==> config.mk <==
export PLATFORM = asap7
export DESIGN_NAME = instr_mem_responder
export DESIGN_NICKNAME = d
export VERILOG_FILES = /design/src/rtl/instr_mem_pkg.sv /design/src/rtl/instr_byte_store.sv /design/src/rtl/instr_mem_responder.sv
export SDC_FILE = /design/constraint.sdc
export NUM_CORES = 1
export LEC_CHECK = 0
export ABC_CLOCK_PERIOD_IN_PS = 330
export BUFFER_PORTS_ARGS = -buffer_cell BUFx2_ASAP7_75t_R
export CAP_MARGIN = 20
export CORE_MARGIN = 3
export CORE_UTILIZATION = 55
export CORNER = TC
export DETAILED_ROUTE_END_ITERATION = 6
export PLACE_DENSITY_LB_ADDON = 0.15
export SKIP_CTS_REPAIR_TIMING = 1
export SYNTH_ARGS = -nofsm -noshare
export SYNTH_HDL_FRONTEND = slang
export SYNTH_HIERARCHICAL = 1
export SYNTH_MINIMUM_KEEP_SIZE = 0
export SYNTH_SLANG_ARGS = --single-unit
==> constraint.sdc <==
# times in ps, capacitances in fF
create_clock -name clk -period 330 [get_ports clk]
set_clock_uncertainty 15 [all_clocks]
set_input_delay 16.5 -clock clk [delete_from_list [all_inputs] [get_ports clk]]
set_output_delay 16.5 -clock clk [all_outputs]
set_load 1 [all_outputs]
==> src/rtl/instr_mem_pkg.sv <==
// rtl/instr_mem_pkg.sv - shared state encoding and size defaults for the instruction-fetch responder
package instr_mem_pkg;
  localparam int ADDRESS_WIDTH_DEF = 3;
  localparam int DATA_WIDTH_DEF    = 8;
  localparam int FETCH_WIDTH       = 2 * DATA_WIDTH_DEF;
  localparam int DEPTH_DEF         = 1 << ADDRESS_WIDTH_DEF;
  localparam logic [ADDRESS_WIDTH_DEF-1:0] ADDR_WRAP_MASK = ADDRESS_WIDTH_DEF'(DEPTH_DEF - 1);

  typedef logic [1:0] state_t;
  localparam state_t ST_IDLE = 2'd0;
  localparam state_t ST_WAIT = 2'd1;
  localparam state_t ST_RESP = 2'd2;
endpackage

==> src/rtl/instr_byte_store.sv <==
// rtl/instr_byte_store.sv - byte register array, one synchronous write port, two combinational reads
module instr_byte_store
  import instr_mem_pkg::*;
#(
  parameter int ADDRESS_WIDTH = ADDRESS_WIDTH_DEF,
  parameter int DATA_WIDTH    = DATA_WIDTH_DEF
) (
  input  logic                     clk,
  input  logic                     rst,
  input  logic                     wr_en,
  input  logic [ADDRESS_WIDTH-1:0] wr_addr,
  input  logic [DATA_WIDTH-1:0]    wr_data,
  input  logic [ADDRESS_WIDTH-1:0] rd_addr_lo,
  output logic [DATA_WIDTH-1:0]    rd_data_lo,
  input  logic [ADDRESS_WIDTH-1:0] rd_addr_hi,
  output logic [DATA_WIDTH-1:0]    rd_data_hi
);
  localparam int DEPTH = 1 << ADDRESS_WIDTH;

  logic [DATA_WIDTH-1:0] r_mem [DEPTH];

  always_ff @(posedge clk) begin
    if (!rst) begin
      for (int i = 0; i < DEPTH; i++) r_mem[i] <= '0;
    end else if (wr_en) begin
      r_mem[wr_addr] <= wr_data;
    end
  end

  // Reads see the pre-edge contents, so a same-cycle write is read-before-write.
  assign rd_data_lo = r_mem[rd_addr_lo];
  assign rd_data_hi = r_mem[rd_addr_hi];
endmodule

==> src/rtl/instr_mem_responder.sv <==
// rtl/instr_mem_responder.sv - IDLE/WAIT/RESP fetch responder returning {mem[a+1], mem[a]}
// Optional INSTR_MEM_LAST_HIT_EN: one-entry last-address tag lets a repeat fetch skip WAIT.
module instr_mem_responder
  import instr_mem_pkg::*;
#(
  parameter int ADDRESS_WIDTH = ADDRESS_WIDTH_DEF,
  parameter int DATA_WIDTH    = DATA_WIDTH_DEF,
  parameter int WAIT_STATES   = 1
) (
  input  logic                      clk,
  input  logic                      rst,
  input  logic                      req_valid,
  input  logic [ADDRESS_WIDTH-1:0]  req_addr,
  output logic                      req_ready,
  output logic                      rsp_valid,
  output logic [2*DATA_WIDTH-1:0]   rsp_data,
  input  logic                      rsp_ready,
  input  logic                      load_en,
  input  logic [ADDRESS_WIDTH-1:0]  load_addr,
  input  logic [DATA_WIDTH-1:0]     load_data
);
  localparam logic [2:0] WS_LAST = (WAIT_STATES == 0) ? 3'd0 : 3'(WAIT_STATES - 1);

  state_t                    r_state;
  logic [ADDRESS_WIDTH-1:0]  r_addr;
  logic [2:0]                r_cnt;
  logic [2*DATA_WIDTH-1:0]   r_rsp_data;
  logic [ADDRESS_WIDTH-1:0]  w_rd_addr;
  logic [ADDRESS_WIDTH-1:0]  w_rd_addr_hi;
  logic [DATA_WIDTH-1:0]     w_rd_lo;
  logic [DATA_WIDTH-1:0]     w_rd_hi;
  logic                      w_accept;
  logic                      w_hit;
  logic                      w_read;

  // With no wait states the read happens at the accept edge, straight off req_addr.
  assign w_rd_addr    = (r_state == ST_IDLE) ? req_addr : r_addr;
  assign w_rd_addr_hi = w_rd_addr + 1'b1;
  assign w_accept     = (r_state == ST_IDLE) && req_valid;
  assign w_read       = (WAIT_STATES == 0) ? (w_accept && !w_hit)
                                           : ((r_state == ST_WAIT) && (r_cnt == WS_LAST));

  instr_byte_store #(
    .ADDRESS_WIDTH (ADDRESS_WIDTH),
    .DATA_WIDTH    (DATA_WIDTH)
  ) u_store (
    .clk        (clk),
    .rst        (rst),
    .wr_en      (load_en),
    .wr_addr    (load_addr),
    .wr_data    (load_data),
    .rd_addr_lo (w_rd_addr),
    .rd_data_lo (w_rd_lo),
    .rd_addr_hi (w_rd_addr_hi),
    .rd_data_hi (w_rd_hi)
  );

`ifdef INSTR_MEM_LAST_HIT_EN
  logic [ADDRESS_WIDTH-1:0]  r_last_addr;
  logic                      r_last_valid;
  logic                      w_load_clobbers_tag;
  logic                      w_load_clobbers_read;

  assign w_load_clobbers_tag  = load_en && ((load_addr == r_last_addr) ||
                                            (load_addr == r_last_addr + 1'b1));
  assign w_load_clobbers_read = load_en && ((load_addr == w_rd_addr) ||
                                            (load_addr == w_rd_addr_hi));
  assign w_hit = r_last_valid && (req_addr == r_last_addr) && !w_load_clobbers_tag;

  // A load racing the read edge leaves rsp_data stale, so that read must not arm the tag.
  always_ff @(posedge clk) begin
    if (!rst) begin
      r_last_valid <= 1'b0;
      r_last_addr  <= '0;
    end else if (w_read) begin
      r_last_valid <= !w_load_clobbers_read;
      r_last_addr  <= w_rd_addr;
    end else if (w_load_clobbers_tag) begin
      r_last_valid <= 1'b0;
    end
  end
`else
  assign w_hit = 1'b0;
`endif

  always_ff @(posedge clk) begin
    if (!rst) begin
      r_state    <= ST_IDLE;
      r_addr     <= '0;
      r_cnt      <= '0;
      r_rsp_data <= '0;
    end else begin
      if (w_read) r_rsp_data <= {w_rd_hi, w_rd_lo};
      case (r_state)
        ST_IDLE: begin
          if (w_accept) begin
            r_addr  <= req_addr;
            r_cnt   <= '0;
            r_state <= (w_hit || (WAIT_STATES == 0)) ? ST_RESP : ST_WAIT;
          end
        end
        ST_WAIT: begin
          r_cnt <= r_cnt + 1'b1;
          if (r_cnt == WS_LAST) r_state <= ST_RESP;
        end
        ST_RESP: begin
          if (rsp_ready) r_state <= ST_IDLE;
        end
        default: r_state <= ST_IDLE;
      endcase
    end
  end

  assign req_ready = (r_state == ST_IDLE);
  assign rsp_valid = (r_state == ST_RESP);
  assign rsp_data  = r_rsp_data;
endmodule

---- After elaboration in Yosys (flattened, before gate mapping) ----
Memory sizes are Yosys's and may differ from the RTL's. A register that Yosys moved wholly into a read port is not among the register bits.
Cells that the tools add are included.
cells by class
  $add $sub $neg .......................... 2
  equality and inequality tests ........... 5
  reductions and logical operators ........ 11
  muxes and demuxes ....................... 14
operator list
  operator               count
  $mux W3                3
  $mux W8                1
  $reduce_or A8 Y1       1
  $add A3 B1 Y3 const B  2
  $mux W2                3
  $ne A2 B1 Y1 const B   3
  $pmux W2 S3            1
  $pmux W3 S2            1
  $mux W1                5
  $reduce_and A2 Y1      2
  $logic_not A3 Y1       1
  $reduce_and A3 Y1      1
  $eq A2 B1 Y1 const B   1
  $eq A2 B2 Y1 const B   1
  $logic_and A1 B1 Y1    2
  $logic_not A1 Y1       2
  $logic_not A2 Y1       1
  $reduce_bool A2 Y1     1
storage, ports and cells
  memory bits (writable) .................. 64
  register bits ........................... 8
  input port bits ......................... 19
  output and inout bits ................... 18
  memories ................................ 1
memory list
  memory         words  bits a word  read ports  clocked after memory_dff  wr ports  RTL line                RTL
  u_store.r_mem  8      8            2           2                         8         instr_byte_store.sv:20  logic [DATA_WIDTH-1:0] r_mem [DEPTH];

---- Longest topological paths before layout ----
Gate-level depths: netlist of the first run.
  word-level depth ........................ 5
  depth in mapped cells ................... 12

---- Modules after synthesis ----
The synthesis of the first run kept the hierarchy.
by module, submodules not included
  module               seq. area each (um^2)  instances  cells an instance  area an instance (um^2)
  instr_byte_store     18.662                 1          458                53.494
  instr_mem_responder  6.998                  1          125                16.242

---- Worst setup path before layout of the first run ----
Ideal clock, no wire load.
  kind .................................... register to register
  start ................................... register r_state[1]
  end ..................................... register r_rsp_data[10], in the netlist rsp_data[10], read port of u_store.r_mem
  slack ................................... -35.1 ps
  cell stages (with the launch flop) ...... 12
  path buffers ............................ 3
  arrival time ............................ 343.3 ps
  required time ........................... 308.2 ps
  setup time .............................. 6.8 ps
  clock period less this slack ............ 365.1 ps
  path through ............................ DFFHQNx1 -> NAND2x2 -> NAND2x1 -> OA21x2 -> BUFx6f -> XOR2x2 -> BUFx12f -> BUFx12f -> NAND2x1 -> OA211x2 -> OR4x1 -> OA211x2
between the ends
  longest elaborated chain between the ends .. 3
RTL lines
  item                      RTL line                   RTL
  start: declaration        instr_mem_responder.sv:24  state_t r_state;
  start signal: assignment  instr_mem_responder.sv:99  r_state <= (w_hit || (WAIT_STATES == 0)) ? ST_RESP : ST_WAIT;
  $logic_not A2 Y1          instr_mem_responder.sv:37  assign w_rd_addr = (r_state == ST_IDLE) ? req_addr : r_addr;
  $mux W3                   instr_mem_responder.sv:37
  net w_rd_addr[0]          instr_mem_responder.sv:28  logic [ADDRESS_WIDTH-1:0] w_rd_addr;
  $add A3 B1 Y3             instr_mem_responder.sv:38  assign w_rd_addr_hi = w_rd_addr + 1'b1;
  net w_rd_addr_hi[1]       instr_mem_responder.sv:29  logic [ADDRESS_WIDTH-1:0] w_rd_addr_hi;
  end: declaration          instr_mem_responder.sv:27  logic [2*DATA_WIDTH-1:0] r_rsp_data;
The timed path passes the listed nets, and every way through them passes these cells.
A chain may end at the register's enable or synchronous reset.

---- Worst setup path in the final report of the first run ----
  start ................................... register r_state[1]
  end ..................................... register r_rsp_data[9], in the netlist rsp_data[9], read port of u_store.r_mem
between the ends
  longest elaborated chain between the ends .. 3
RTL lines
  item                 RTL line
  $logic_not A2 Y1     instr_mem_responder.sv:37
  $mux W3              instr_mem_responder.sv:37
  $add A3 B1 Y3        instr_mem_responder.sv:38
  net w_rd_addr_hi[1]  instr_mem_responder.sv:29
The timed path passes the listed nets, and every way through them passes these cells.

==> metrics.md, run 1 <==
| Metric | Value |
|---|---|
| Clock power frac | `24.8%` |
| Max IR drop VDD | `9.59 mV` |
| Top FF cell, synth | `DFFHQNx1` |
| Fin area | `79.4 um^2` |
| Routed wl M4 | `232 um` |
| Largest net degree at the start of global routing | `81` |
| Reg power frac | `37.7%` |
| Setup ws final | `-26.1 ps` |
| Mapped Avg Cell Area | `0.120 um^2` |
| Switch Pwr | `0.306 mW` |
| Total GRT Usage | `6.58%` |
| HPWL Detailed | `1190 um` |
| Routed via count | `5619` |
| Total power | `0.924 mW` |
| CTS tree | `done` |
| Asr flop ratio synth | `0%` |
| CP Class | `reg2reg` |
| Port Buffers | `36` |
| Yosys warns | `33` |
| Worst Path Arrival | `404 ps` |
| Residual DRC | `0` |
| Tightest Hold Check Type | `in2reg` |
| CTS buffer count | `9` |
| Mapped Area | `69.7 um^2` |
| Overall die width | `17.3 um` |
| Filler cells | `639` |
| Final wirelength | `1720 um` |
| Vias in the first global route | `4614` |
| Leakage power | `75.9 nW` |
| WL/cell | `2.29 um` |
| Final period util | `108%` |
| Die area | `298 um^2` |
| Slew HR | `59.5%` |
| Post-route ant nets | `0` |
| Crit path time final | `356 ps` |
| M3 wire length | `815 um` |
| Clock buffer depth | `2` |
| Mapped Cells | `583` |
| Fmax | `2810 MHz` |
| Critical path capture point type | `flip-flop` |
| Clock Latency Late Sink | `68 ps` |
| Depth of the CTS H-tree | `3` |
| Max_cap viols | `0` |
| Clock-pin slew on the worst setup and hold paths | `27 ps` |
| Fraction of layout cells with a size suffix above 1 | `35.1%` |
| Leading area contributor after synthesis | `DFFHQNx1` |
| Root buf cell | `BUFx4` |
| Sw Ratio | `33.1%` |
| Growth of design area from synthesis to finish | `13.9%` |
| NumNets Final | `686` |
| Failing checks | `setup timing` |
| RSZ-0062 raised after global routing | `yes` |
| Initial core utilization | `57.5%` |
| Outcome | `finished, violations left` |
| Worst Setup Start Kind | `flip-flop` |
| Initial drt markers | `186` |
| Hold_ws | `2.84 ps` |
| Synth top area cells | `DFFHQNx1 37%, OA211x2 14%, AO21x1 10%` |
| Multi-input combinational cell area | `36.3 um^2` |
| Final Max Slew Viols | `0` |
| DRT M2 WL | `631 um` |
| Synth Net Count | `602` |
| Most common library cells after synthesis | `89 x INVx1, 88 x DFFHQNx1, 85 x OA211x2, 81 x AO21x1, 73 x NAND2x1` |
| Measured slew at the worst slew-check pin | `130 ps` |
| Wire length of the first global-routing pass | `2500 um` |
| 1st-pass router iterations | `6` |
| Die span in y | `17.3 um` |
| WP data required | `378 ps` |
| Number of diodes | `0` |
| Register area | `25.7 um^2` |
| Routed vias/inst | `7.47` |
| Site Rows | `40` |
| GPL Wtd Cong | `0.558` |
| Placed inst area | `72.4 um^2` |
| Register bit total from synthesis | `88` |
| TritonCTS Sinks | `88` |
| Count leader, synth | `INVx1` |
| Grt ovf | `0` |
| Largest fanout on the critical path | `24` |
| Setup Viol. Count Final | `11` |
| Yosys top cell area share | `36.8%` |
| Internal Pwr Total | `0.618 mW` |
| Final Hold Viols | `0` |
| # IOs | `37` |
| Yosys cell types | `25` |
| Register area share after synthesis | `36.8%` |
| Total core area | `121 um^2` |
| Combinational power share | `37.5%` |
| P per Cell Area | `11600 nW/um^2` |
-- layout make-up --
| class | instances | share of cell area, % |
|---|---|---|
| clock inverters | 4 | 0.459 |
| clock buffers | 12 | 2.22 |
| inverters | 93 | 5.29 |
| flip-flops and latches | 88 | 32.3 |
| repair buffers | 104 | 11.1 |
| multi-input cells | 371 | 45.7 |
| well taps | 80 | 2.94 |
-- cells in the final DEF (no fill, tap or decap), types with 5 or more instances in the layout --
| cell | Yosys | final |
|---|---|---|
| AND3x1 | 72 | 72 |
| AO21x1 | 81 | 81 |
| BUFx2 | 16 | 87 |
| BUFx3 | 1 | 8 |
| BUFx4 | 0 | 9 |
| DFFHQNx1 | 88 | 88 |
| INVx1 | 89 | 87 |
| INVx2 | 3 | 5 |
| NAND2x1 | 73 | 73 |
| NOR2x1 | 10 | 6 |
| OA211x2 | 85 | 85 |
| OA21x2 | 6 | 6 |
| OR3x1 | 5 | 5 |
| OR4x1 | 21 | 21 |
-- worst max-delay path: stages (launching register included) --
cell,delay [ps]
DFFHQNx1,64
NAND2x2,35
NAND2x1,14
OA21x2,23
XOR2x2,48
BUFx12f,28
NAND2x1,11
OA211x2,37
OR4x1,38
OA211x2,31
-- power by group through the flow --
stage	clock network (mW)	registers [mW]	logic, mW
3_5_place_dp	0	0.362	0.309
6_report	0.229	0.349	0.347
5_1_grt	0.239	0.349	0.361
2_1_floorplan	0	0.361	0.290
3_3_place_gp	0	0.362	0.305
4_1_cts	0.230	0.349	0.310
-- cell families after synthesis --
family,after synthesis,share of synthesized area (%)
DFF,88,36.8
buffers and inverters,124,11.7
and+or+nand+nor,195,25.4
xor gates and xnor gates,2,0.460
AOI/OAI and AO/OA,174,25.7
-- registers in the layout (all words and copies together) (netlist names) --
| register | count |
|---|---|
| u_store/r_mem | 64 |
| r_cnt | 3 |
| r_addr | 3 |
| r_state | 2 |
| rsp_data | 16 |
-- per-layer routing --
layer | global-route usage [%] | share of wire, % | vias up
M6 | 0 | 0 | 0
M7 | 0 | 0 | -
M3 | 12.7 | 47 | 420
M5 | 1.47 | 2.3 | 2
M2 | 15.4 | 37 | 2985
M4 | 2.40 | 13 | 35
M1 | - | - | 2177
-- worst paths after layout --
check	startpoint	end	slack, ps	depth (start not counted)
min	rsp_ready	r_state[1]$_SDFFE_PN0P_	3	6
max	r_state[1]$_SDFFE_PN0P_	rsp_data[9]$_SDFFE_PN0P_	-26	9
max reg2reg	r_state[1]$_SDFFE_PN0P_	rsp_data[9]$_SDFFE_PN0P_	-26	9
min reg2reg	r_cnt[0]$_SDFFE_PN0P_	r_cnt[0]$_SDFFE_PN0P_	65	2
-- through the flow --
stage	setup TNS, ps	setup WS (ps)	utilization (%)	cells
floorplan	-277	-35.1	-	583
global placement	-164	-17.9	59.7	684
detailed placement	-241	-22.6	59.7	684
CTS	-310	-28.1	61.5	700
global route	-274	-30.4	65.5	752
finish	-193	-26.1	65.5	752
Note: power is estimated with default switching activity, not from simulation.
==> run 2, diff against run 1 <==
CORE_UTILIZATION = 50   (was 55)
==> run 2 against run 1 <==
Effect of this change: the flow still finishes with violations (setup timing); clock power down 14%; non-clock buffer count down 7; wire length increased by 1.6%; final cell count decreased by 0.40%; global-route usage fell by 0.30 points; critical path type unchanged; critical endpoint is now rsp_data[11]$_SDFFE_PN0P_; largest cell class unchanged.
==> metrics.md, run 2 (synthesized netlist as in run 1, its figures left out) <==
| Metric | Value |
|---|---|
| R2r setup slk | `-27 ps (was -26 ps)` |
| Root buf cell | `BUFx4 (unchanged)` |
| Sw Ratio | `32.8% (was 33.1%)` |
| Initial drt markers | `128 (was 186)` |
| Routed via count | `5507 (was 5619)` |
| Largest fanout on the critical path | `21 (was 24)` |
| Total core area | `133 um^2 (was 121 um^2)` |
| TritonCTS Sinks | `88 (unchanged)` |
| Outcome | `finished, violations left (unchanged)` |
| Clock buffer depth | `2 (unchanged)` |
| Die area | `317 um^2 (was 298 um^2)` |
| Slew HR | `63.7% (was 59.5%)` |
| Internal Pwr Total | `0.605 mW (was 0.618 mW)` |
| GPL Wtd Cong | `0.557 (was 0.558)` |
| Site Rows | `42 (was 40)` |
| Total GRT Usage | `6.28% (was 6.58%)` |
| Worst setup startpoint | `r_state[1]$_SDFFE_PN0P_ (unchanged)` |
| WP data required | `377 ps (was 378 ps)` |
| Measured slew at the worst slew-check pin | `116 ps (was 130 ps)` |
| DRT M2 WL | `684 um (was 631 um)` |
| Clock power frac | `22.1% (was 24.8%)` |
| CTS buffer count | `9 (unchanged)` |
| Final Max Slew Viols | `0 (unchanged)` |
| RSZ-0062 raised after global routing | `yes (unchanged)` |
| Failing checks | `setup timing (unchanged)` |
| Crit path time final | `357 ps (was 356 ps)` |
| Worst Setup Start Kind | `flip-flop (unchanged)` |
| Reg2reg path depth | `9 (unchanged)` |
| Final Hold Viols | `0 (unchanged)` |
| Max_cap viols | `0 (unchanged)` |
| Grt ovf | `0 (unchanged)` |
| NumNets Final | `679 (was 686)` |
| Max reg flops | `64 (unchanged)` |
| Depth of the CTS H-tree | `3 (unchanged)` |
| Switch Pwr | `0.295 mW (was 0.306 mW)` |
| Combinational power share | `39.2% (was 37.5%)` |
| # IOs | `37 (unchanged)` |
| Setup ws final | `-26.8 ps (was -26.1 ps)` |
| Tightest Hold Check Type | `in2reg (unchanged)` |
| Total power | `0.899 mW (was 0.924 mW)` |
| WL/cell | `2.33 um (was 2.29 um)` |
| Fraction of layout cells with a size suffix above 1 | `34.6% (was 35.1%)` |
| Leakage power | `74.7 nW (was 75.9 nW)` |
| Most common cell after layout, fill and taps aside | `DFFHQNx1 (unchanged)` |
| Growth of design area from synthesis to finish | `12.9% (was 13.9%)` |
| Number of diodes | `0 (unchanged)` |
| Filler cells | `729 (was 639)` |
| P per Cell Area | `11400 nW/um^2 (was 11600 nW/um^2)` |
| Setup Viol. Count Final | `16 (was 11)` |
| Final period util | `108% (about the same)` |
| Reg-to-reg endpoint | `rsp_data[11]$_SDFFE_PN0P_ (was rsp_data[9]$_SDFFE_PN0P_)` |
| Top reg by flops | `u_store/r_mem (unchanged)` |
| Most frequent cells in the layout | `88 x DFFHQNx1, 86 x INVx1, 85 x OA211x2, 81 x AO21x1, 78 x BUFx2 (was 88 x DFFHQNx1, 87 x INVx1, 87 x BUFx2, 85 x OA211x2, 81 x AO21x1)` |
| Max IR drop VDD | `3.34 mV (was 9.59 mV)` |
| Overall die width | `17.8 um (was 17.3 um)` |
| HPWL Detailed | `1190 um (about the same)` |
| Worst Path Arrival | `404 ps (about the same)` |
| Layout Cells excl Fill | `749 (was 752)` |
| Die span in y | `17.8 um (was 17.3 um)` |
| Port Buffers | `36 (unchanged)` |
| Final wirelength | `1750 um (was 1720 um)` |
| Fmax | `2800 MHz (was 2810 MHz)` |
| Placed cell count | `688 (was 684)` |
| Routed vias/inst | `7.35 (was 7.47)` |
| Residual DRC | `0 (unchanged)` |
| Clock Latency Late Sink | `65 ps (was 68 ps)` |
| 1st-pass router iterations | `4 (was 6)` |
| CP Class | `reg2reg (unchanged)` |
| Critical path capture point type | `flip-flop (unchanged)` |
| Clock-pin slew on the worst setup and hold paths | `25 ps (was 27 ps)` |
| M3 wire length | `816 um (was 815 um)` |
| Reg power frac | `38.7% (was 37.7%)` |
| Setup TNS | `-330 ps (was -193 ps)` |
| Largest net degree at the start of global routing | `47 (was 81)` |
| Vias in the first global route | `4575 (was 4614)` |
| CTS tree | `done (unchanged)` |
| Initial core utilization | `52.2% (was 57.5%)` |
| Worst r2r src | `r_state[1]$_SDFFE_PN0P_ (unchanged)` |
| Wire length of the first global-routing pass | `2520 um (was 2500 um)` |
| Setup crit end | `rsp_data[11]$_SDFFE_PN0P_ (was rsp_data[9]$_SDFFE_PN0P_)` |
| Routed wl M4 | `208 um (was 232 um)` |
| Post-route ant nets | `0 (unchanged)` |
## run 2: cell types whose count changed in the layout (fill, tap and decap cells not counted), sizes merged
| cell | before | now |
|---|---|---|
| BUF | 116 | 112 |
| INV | 97 | 94 |
## run 2: layer usage
metal	track usage [%]	share of wire [%]
M6	0	0
M7	0	0
M4	1.97	12
M3	11.8	47
M5	2.06	2.2
M2	14.7	39
## run 2: layout make-up
class / instances / area [um^2] / area share, %
Clock inverter: 1 / 0.0729 / 0.0926
Tap cell: 84 / 2.45 / 3.11
Inverter: 93 / 4.21 / 5.35
Timing Repair Buffer: 97 / 8.25 / 10.5
Clock buffer: 15 / 1.71 / 2.17
Multi-Input combinational cell: 371 / 36.4 / 46.2
Sequential cell: 88 / 25.7 / 32.6
## run 2: power groups by stage
| stage | Combinational, mW | Clock, mW | Sequential [mW] |
|---|---|---|---|
| finish | 0.353 | 0.198 | 0.348 |
| global route | 0.369 | 0.209 | 0.349 |
| CTS | 0.318 | 0.199 | 0.348 |
| detailed placement | 0.317 | 0 | 0.362 |
| global placement | 0.315 | 0 | 0.362 |
| floorplan | 0.290 | 0 | 0.361 |
## run 2: per-stage QoR
stage / cell area (um^2) / setup WS (ps) / utilization, % / hold WS [ps]
finish: 78.7 / -26.8 / 59.0 / 3.96
detailed placement: 72.8 / -23.7 / 54.5 / 33.3
global placement: 72.8 / -19.6 / 54.5 / 32.2
CTS: 74.6 / -28.5 / 55.9 / -40.3
global route: 78.7 / -31.1 / 59.0 / 0.580
floorplan: 69.7 / -35.1 / - / 9.70
## run 2: worst min-delay path by stage
stage / slack, ps / to / depth (start not counted) / from
finish: 4 / u_store/r_mem[4][7]$_SDFFCE_PN0P_ / 4 / load_data[7]
global route: 0.6 / u_store/r_mem[4][7]$_SDFFCE_PN0P_ / 4 / load_data[7]
CTS: -40 / r_state[1]$_SDFFE_PN0P_ / 3 / rsp_ready
detailed placement: 33 / r_state[1]$_SDFFE_PN0P_ / 3 / rsp_ready
global placement: 32 / r_state[1]$_SDFFE_PN0P_ / 3 / rsp_ready
floorplan: 10 / u_store/r_mem[3][0]$_SDFFCE_PN0P_ / 1 / load_data[0]
## run 2: worst max-delay path: stages, from the launching register on
cell and delay, ps:
DFFHQNx1 64, NAND2x2 35, NAND2x1 14, OA21x2 24, XOR2x2 43, BUFx24 31
NAND2x1 11, OA211x2 37, OR4x1 38, OA211x2 32
==> run 3, diff against run 2 <==
ABC_CLOCK_PERIOD_IN_PS = 300   (was 330)
clock period = 300 ps   (was 330 ps; I/O delays follow)
==> run 3 against run 2 <==
Effect of this change: the run still ends with setup timing unresolved; first-iteration DRC count down 19%; setup slack worse by 35 ps; utilization up 0.077 points; critical endpoint is now rsp_data[9]$_SDFFE_PN0P_; largest power group is now sequential cells; highest routed layer unchanged.
==> metrics.md, run 3 (synthesized netlist as in run 1, its figures left out) <==
| Metric | Value |
|---|---|
| Port Buffers | `36 (unchanged)` |
| Initial core utilization | `52.2% (unchanged)` |
| Site Rows | `42 (unchanged)` |
| # IOs | `37 (unchanged)` |
| Vias in the first global route | `4553 (was 4575)` |
| Final period util | `121% (was 108%)` |
| Setup TNS | `-861 ps (was -330 ps)` |
| Cells on Worst Hold Path | `3 (was 4)` |
| Tightest Hold Check Type | `in2reg (unchanged)` |
| Overall die width | `17.8 um (unchanged)` |
| Leakage power | `74.6 nW (was 74.7 nW)` |
| Post-route ant nets | `0 (unchanged)` |
| RSZ-0062 raised after global routing | `yes (unchanged)` |
| Total power | `0.979 mW (was 0.899 mW)` |
| Register area | `25.7 um^2 (about the same)` |
| Clock Latency Late Sink | `65 ps (about the same)` |
| WP data required | `344 ps (was 377 ps)` |
| Final wirelength | `1630 um (was 1750 um)` |
| Initial drt markers | `104 (was 128)` |
| Number of diodes | `0 (unchanged)` |
| Reg power frac | `39.2% (was 38.7%)` |
| Slew HR | `57.1% (was 63.7%)` |
| Hold_ws | `2.37 ps (was 3.96 ps)` |
| WL/cell | `2.18 um (was 2.33 um)` |
| Growth of design area from synthesis to finish | `13.0% (was 12.9%)` |
| Worst Path Arrival | `406 ps (was 404 ps)` |
| Measured slew at the worst slew-check pin | `137 ps (was 116 ps)` |
| Grt ovf | `0 (unchanged)` |
| Top reg by flops | `u_store/r_mem (unchanged)` |
| GPL Wtd Cong | `0.601 (was 0.557)` |
| CTS tree | `done (unchanged)` |
| Hold Crit Start | `load_addr[2] (was load_data[7])` |
| Setup Viol. Count Final | `16 (unchanged)` |
| Clock power frac | `23.3% (was 22.1%)` |
| Clock-pin slew on the worst setup and hold paths | `26 ps (was 25 ps)` |
| Depth of the CTS H-tree | `3 (unchanged)` |
| Multi-input combinational cell area | `36.9 um^2 (was 36.4 um^2)` |
| Failing checks | `setup timing (unchanged)` |
| R2r setup slk | `-62 ps (was -27 ps)` |
| 1st-pass router iterations | `4 (unchanged)` |
| Max_cap viols | `0 (unchanged)` |
| P per Cell Area | `12400 nW/um^2 (was 11400 nW/um^2)` |
| Residual DRC | `0 (unchanged)` |
| HPWL Detailed | `1200 um (was 1190 um)` |
| Sw Ratio | `32.4% (was 32.8%)` |
| Worst r2r src | `r_state[1]$_SDFFE_PN0P_ (unchanged)` |
| Combinational power share | `37.5% (was 39.2%)` |
| Worst Setup Start Kind | `flip-flop (unchanged)` |
| Critical path capture point type | `flip-flop (unchanged)` |
| Reg2reg path depth | `9 (unchanged)` |
| Final Util | `59.1% (was 59.0%)` |
| Die area | `317 um^2 (unchanged)` |
| Max IR drop VDD | `5.32 mV (was 3.34 mV)` |
| CTS buffer count | `9 (unchanged)` |
| Reg-to-reg endpoint | `rsp_data[9]$_SDFFE_PN0P_ (was rsp_data[11]$_SDFFE_PN0P_)` |
| Hold EP | `u_store/r_mem[4][5]$_SDFFCE_PN0P_ (was u_store/r_mem[4][7]$_SDFFCE_PN0P_)` |
| Crit path time final | `362 ps (was 357 ps)` |
| Final Hold Viols | `0 (unchanged)` |
| Fraction of layout cells with a size suffix above 1 | `36.0% (was 34.6%)` |
| Setup ws final | `-62.1 ps (was -26.8 ps)` |
| CP Class | `reg2reg (unchanged)` |
| Fmax | `2760 MHz (was 2800 MHz)` |
| TritonCTS Sinks | `88 (unchanged)` |
| NumNets Final | `679 (unchanged)` |
| Most frequent cells in the layout | `87 x INVx1, 87 x DFFHQNx1, 85 x OA211x2, 81 x AO21x1, 79 x BUFx2 (was 88 x DFFHQNx1, 86 x INVx1, 85 x OA211x2, 81 x AO21x1, 78 x BUFx2)` |
| Max reg flops | `64 (unchanged)` |
| Routed vias/inst | `7.37 (was 7.35)` |
| Largest fanout on the critical path | `8 (was 21)` |
| Outcome | `finished, violations left (unchanged)` |
| Switch Pwr | `0.317 mW (was 0.295 mW)` |
| Wire length of the first global-routing pass | `2430 um (was 2520 um)` |
| Filler cells | `733 (was 729)` |
| Worst setup startpoint | `r_state[1]$_SDFFE_PN0P_ (unchanged)` |
| Total GRT Usage | `5.91% (was 6.28%)` |
| Internal Pwr Total | `0.662 mW (was 0.605 mW)` |
| Routed via count | `5510 (was 5507)` |
| Root buf cell | `BUFx4 (unchanged)` |
| Total core area | `133 um^2 (unchanged)` |
| Largest net degree at the start of global routing | `60 (was 47)` |
| Final Max Slew Viols | `0 (unchanged)` |
| Clock buffer depth | `2 (unchanged)` |
| Die span in y | `17.8 um (unchanged)` |
-- run 3: through the flow --
| step | setup slack (ps) | instances | area, um^2 |
|---|---|---|---|
| after floorplan | -65.1 | 583 | 70.4 |
| after global placement | -60.0 | 690 | 73.3 |
| after detailed placement | -63.7 | 690 | 73.3 |
| after CTS | -69.9 | 705 | 75.2 |
| after global routing | -69.1 | 748 | 78.8 |
| final | -62.1 | 748 | 78.8 |
-- run 3: worst max path at each step --
stage                           endpoint  slack, ps  depth (start not counted)
2_1_floorplan  rsp_data[10]$_SDFFE_PN0P_        -65                         11
3_3_place_gp   rsp_data[13]$_SDFFE_PN0P_        -60                          9
3_5_place_dp   rsp_data[10]$_SDFFE_PN0P_        -64                          9
4_1_cts        rsp_data[10]$_SDFFE_PN0P_        -70                          9
5_1_grt         rsp_data[8]$_SDFFE_PN0P_        -69                          9
6_report        rsp_data[9]$_SDFFE_PN0P_        -62                          9
-- run 3: power by group through the flow --
stage,combinational (mW),sequential [mW],clock [mW]
floorplan,0.327,0.398,0
global placement,0.343,0.399,0
detailed placement,0.347,0.399,0
CTS,0.348,0.384,0.230
global route,0.385,0.385,0.240
finish,0.367,0.384,0.229
-- run 3: layer usage --
metal  GRT usage, %  wire, um  up-vias
M1                -         -     2162
M2             14.4       661     2943
M3             10.5       710      365
M4             2.04       210       40
M5             1.85        50        0
M6                0         0        0
M7                0         0        -
-- run 3: cell type report --
| type | instances | share of cell area, % |
|---|---|---|
| Multi-Input combinational cell | 371 | 46.8 |
| Clock buffer | 14 | 2.31 |
| Inverter | 93 | 5.33 |
| Tap cell | 84 | 3.11 |
| Sequential cell | 88 | 32.6 |
| Timing Repair Buffer | 97 | 9.78 |
| Clock inverter | 1 | 0.0925 |
-- run 3: critical path, cell delays in order (launching register included) --
cell,delay (ps)
DFFHQNx2,72
NAND2x2,34
BUFx3,27
NAND2x1,8
OA21x2,20
XOR2x2,38
AND2x2,33
OA211x2,41
OR4x1,33
OA211x2,32
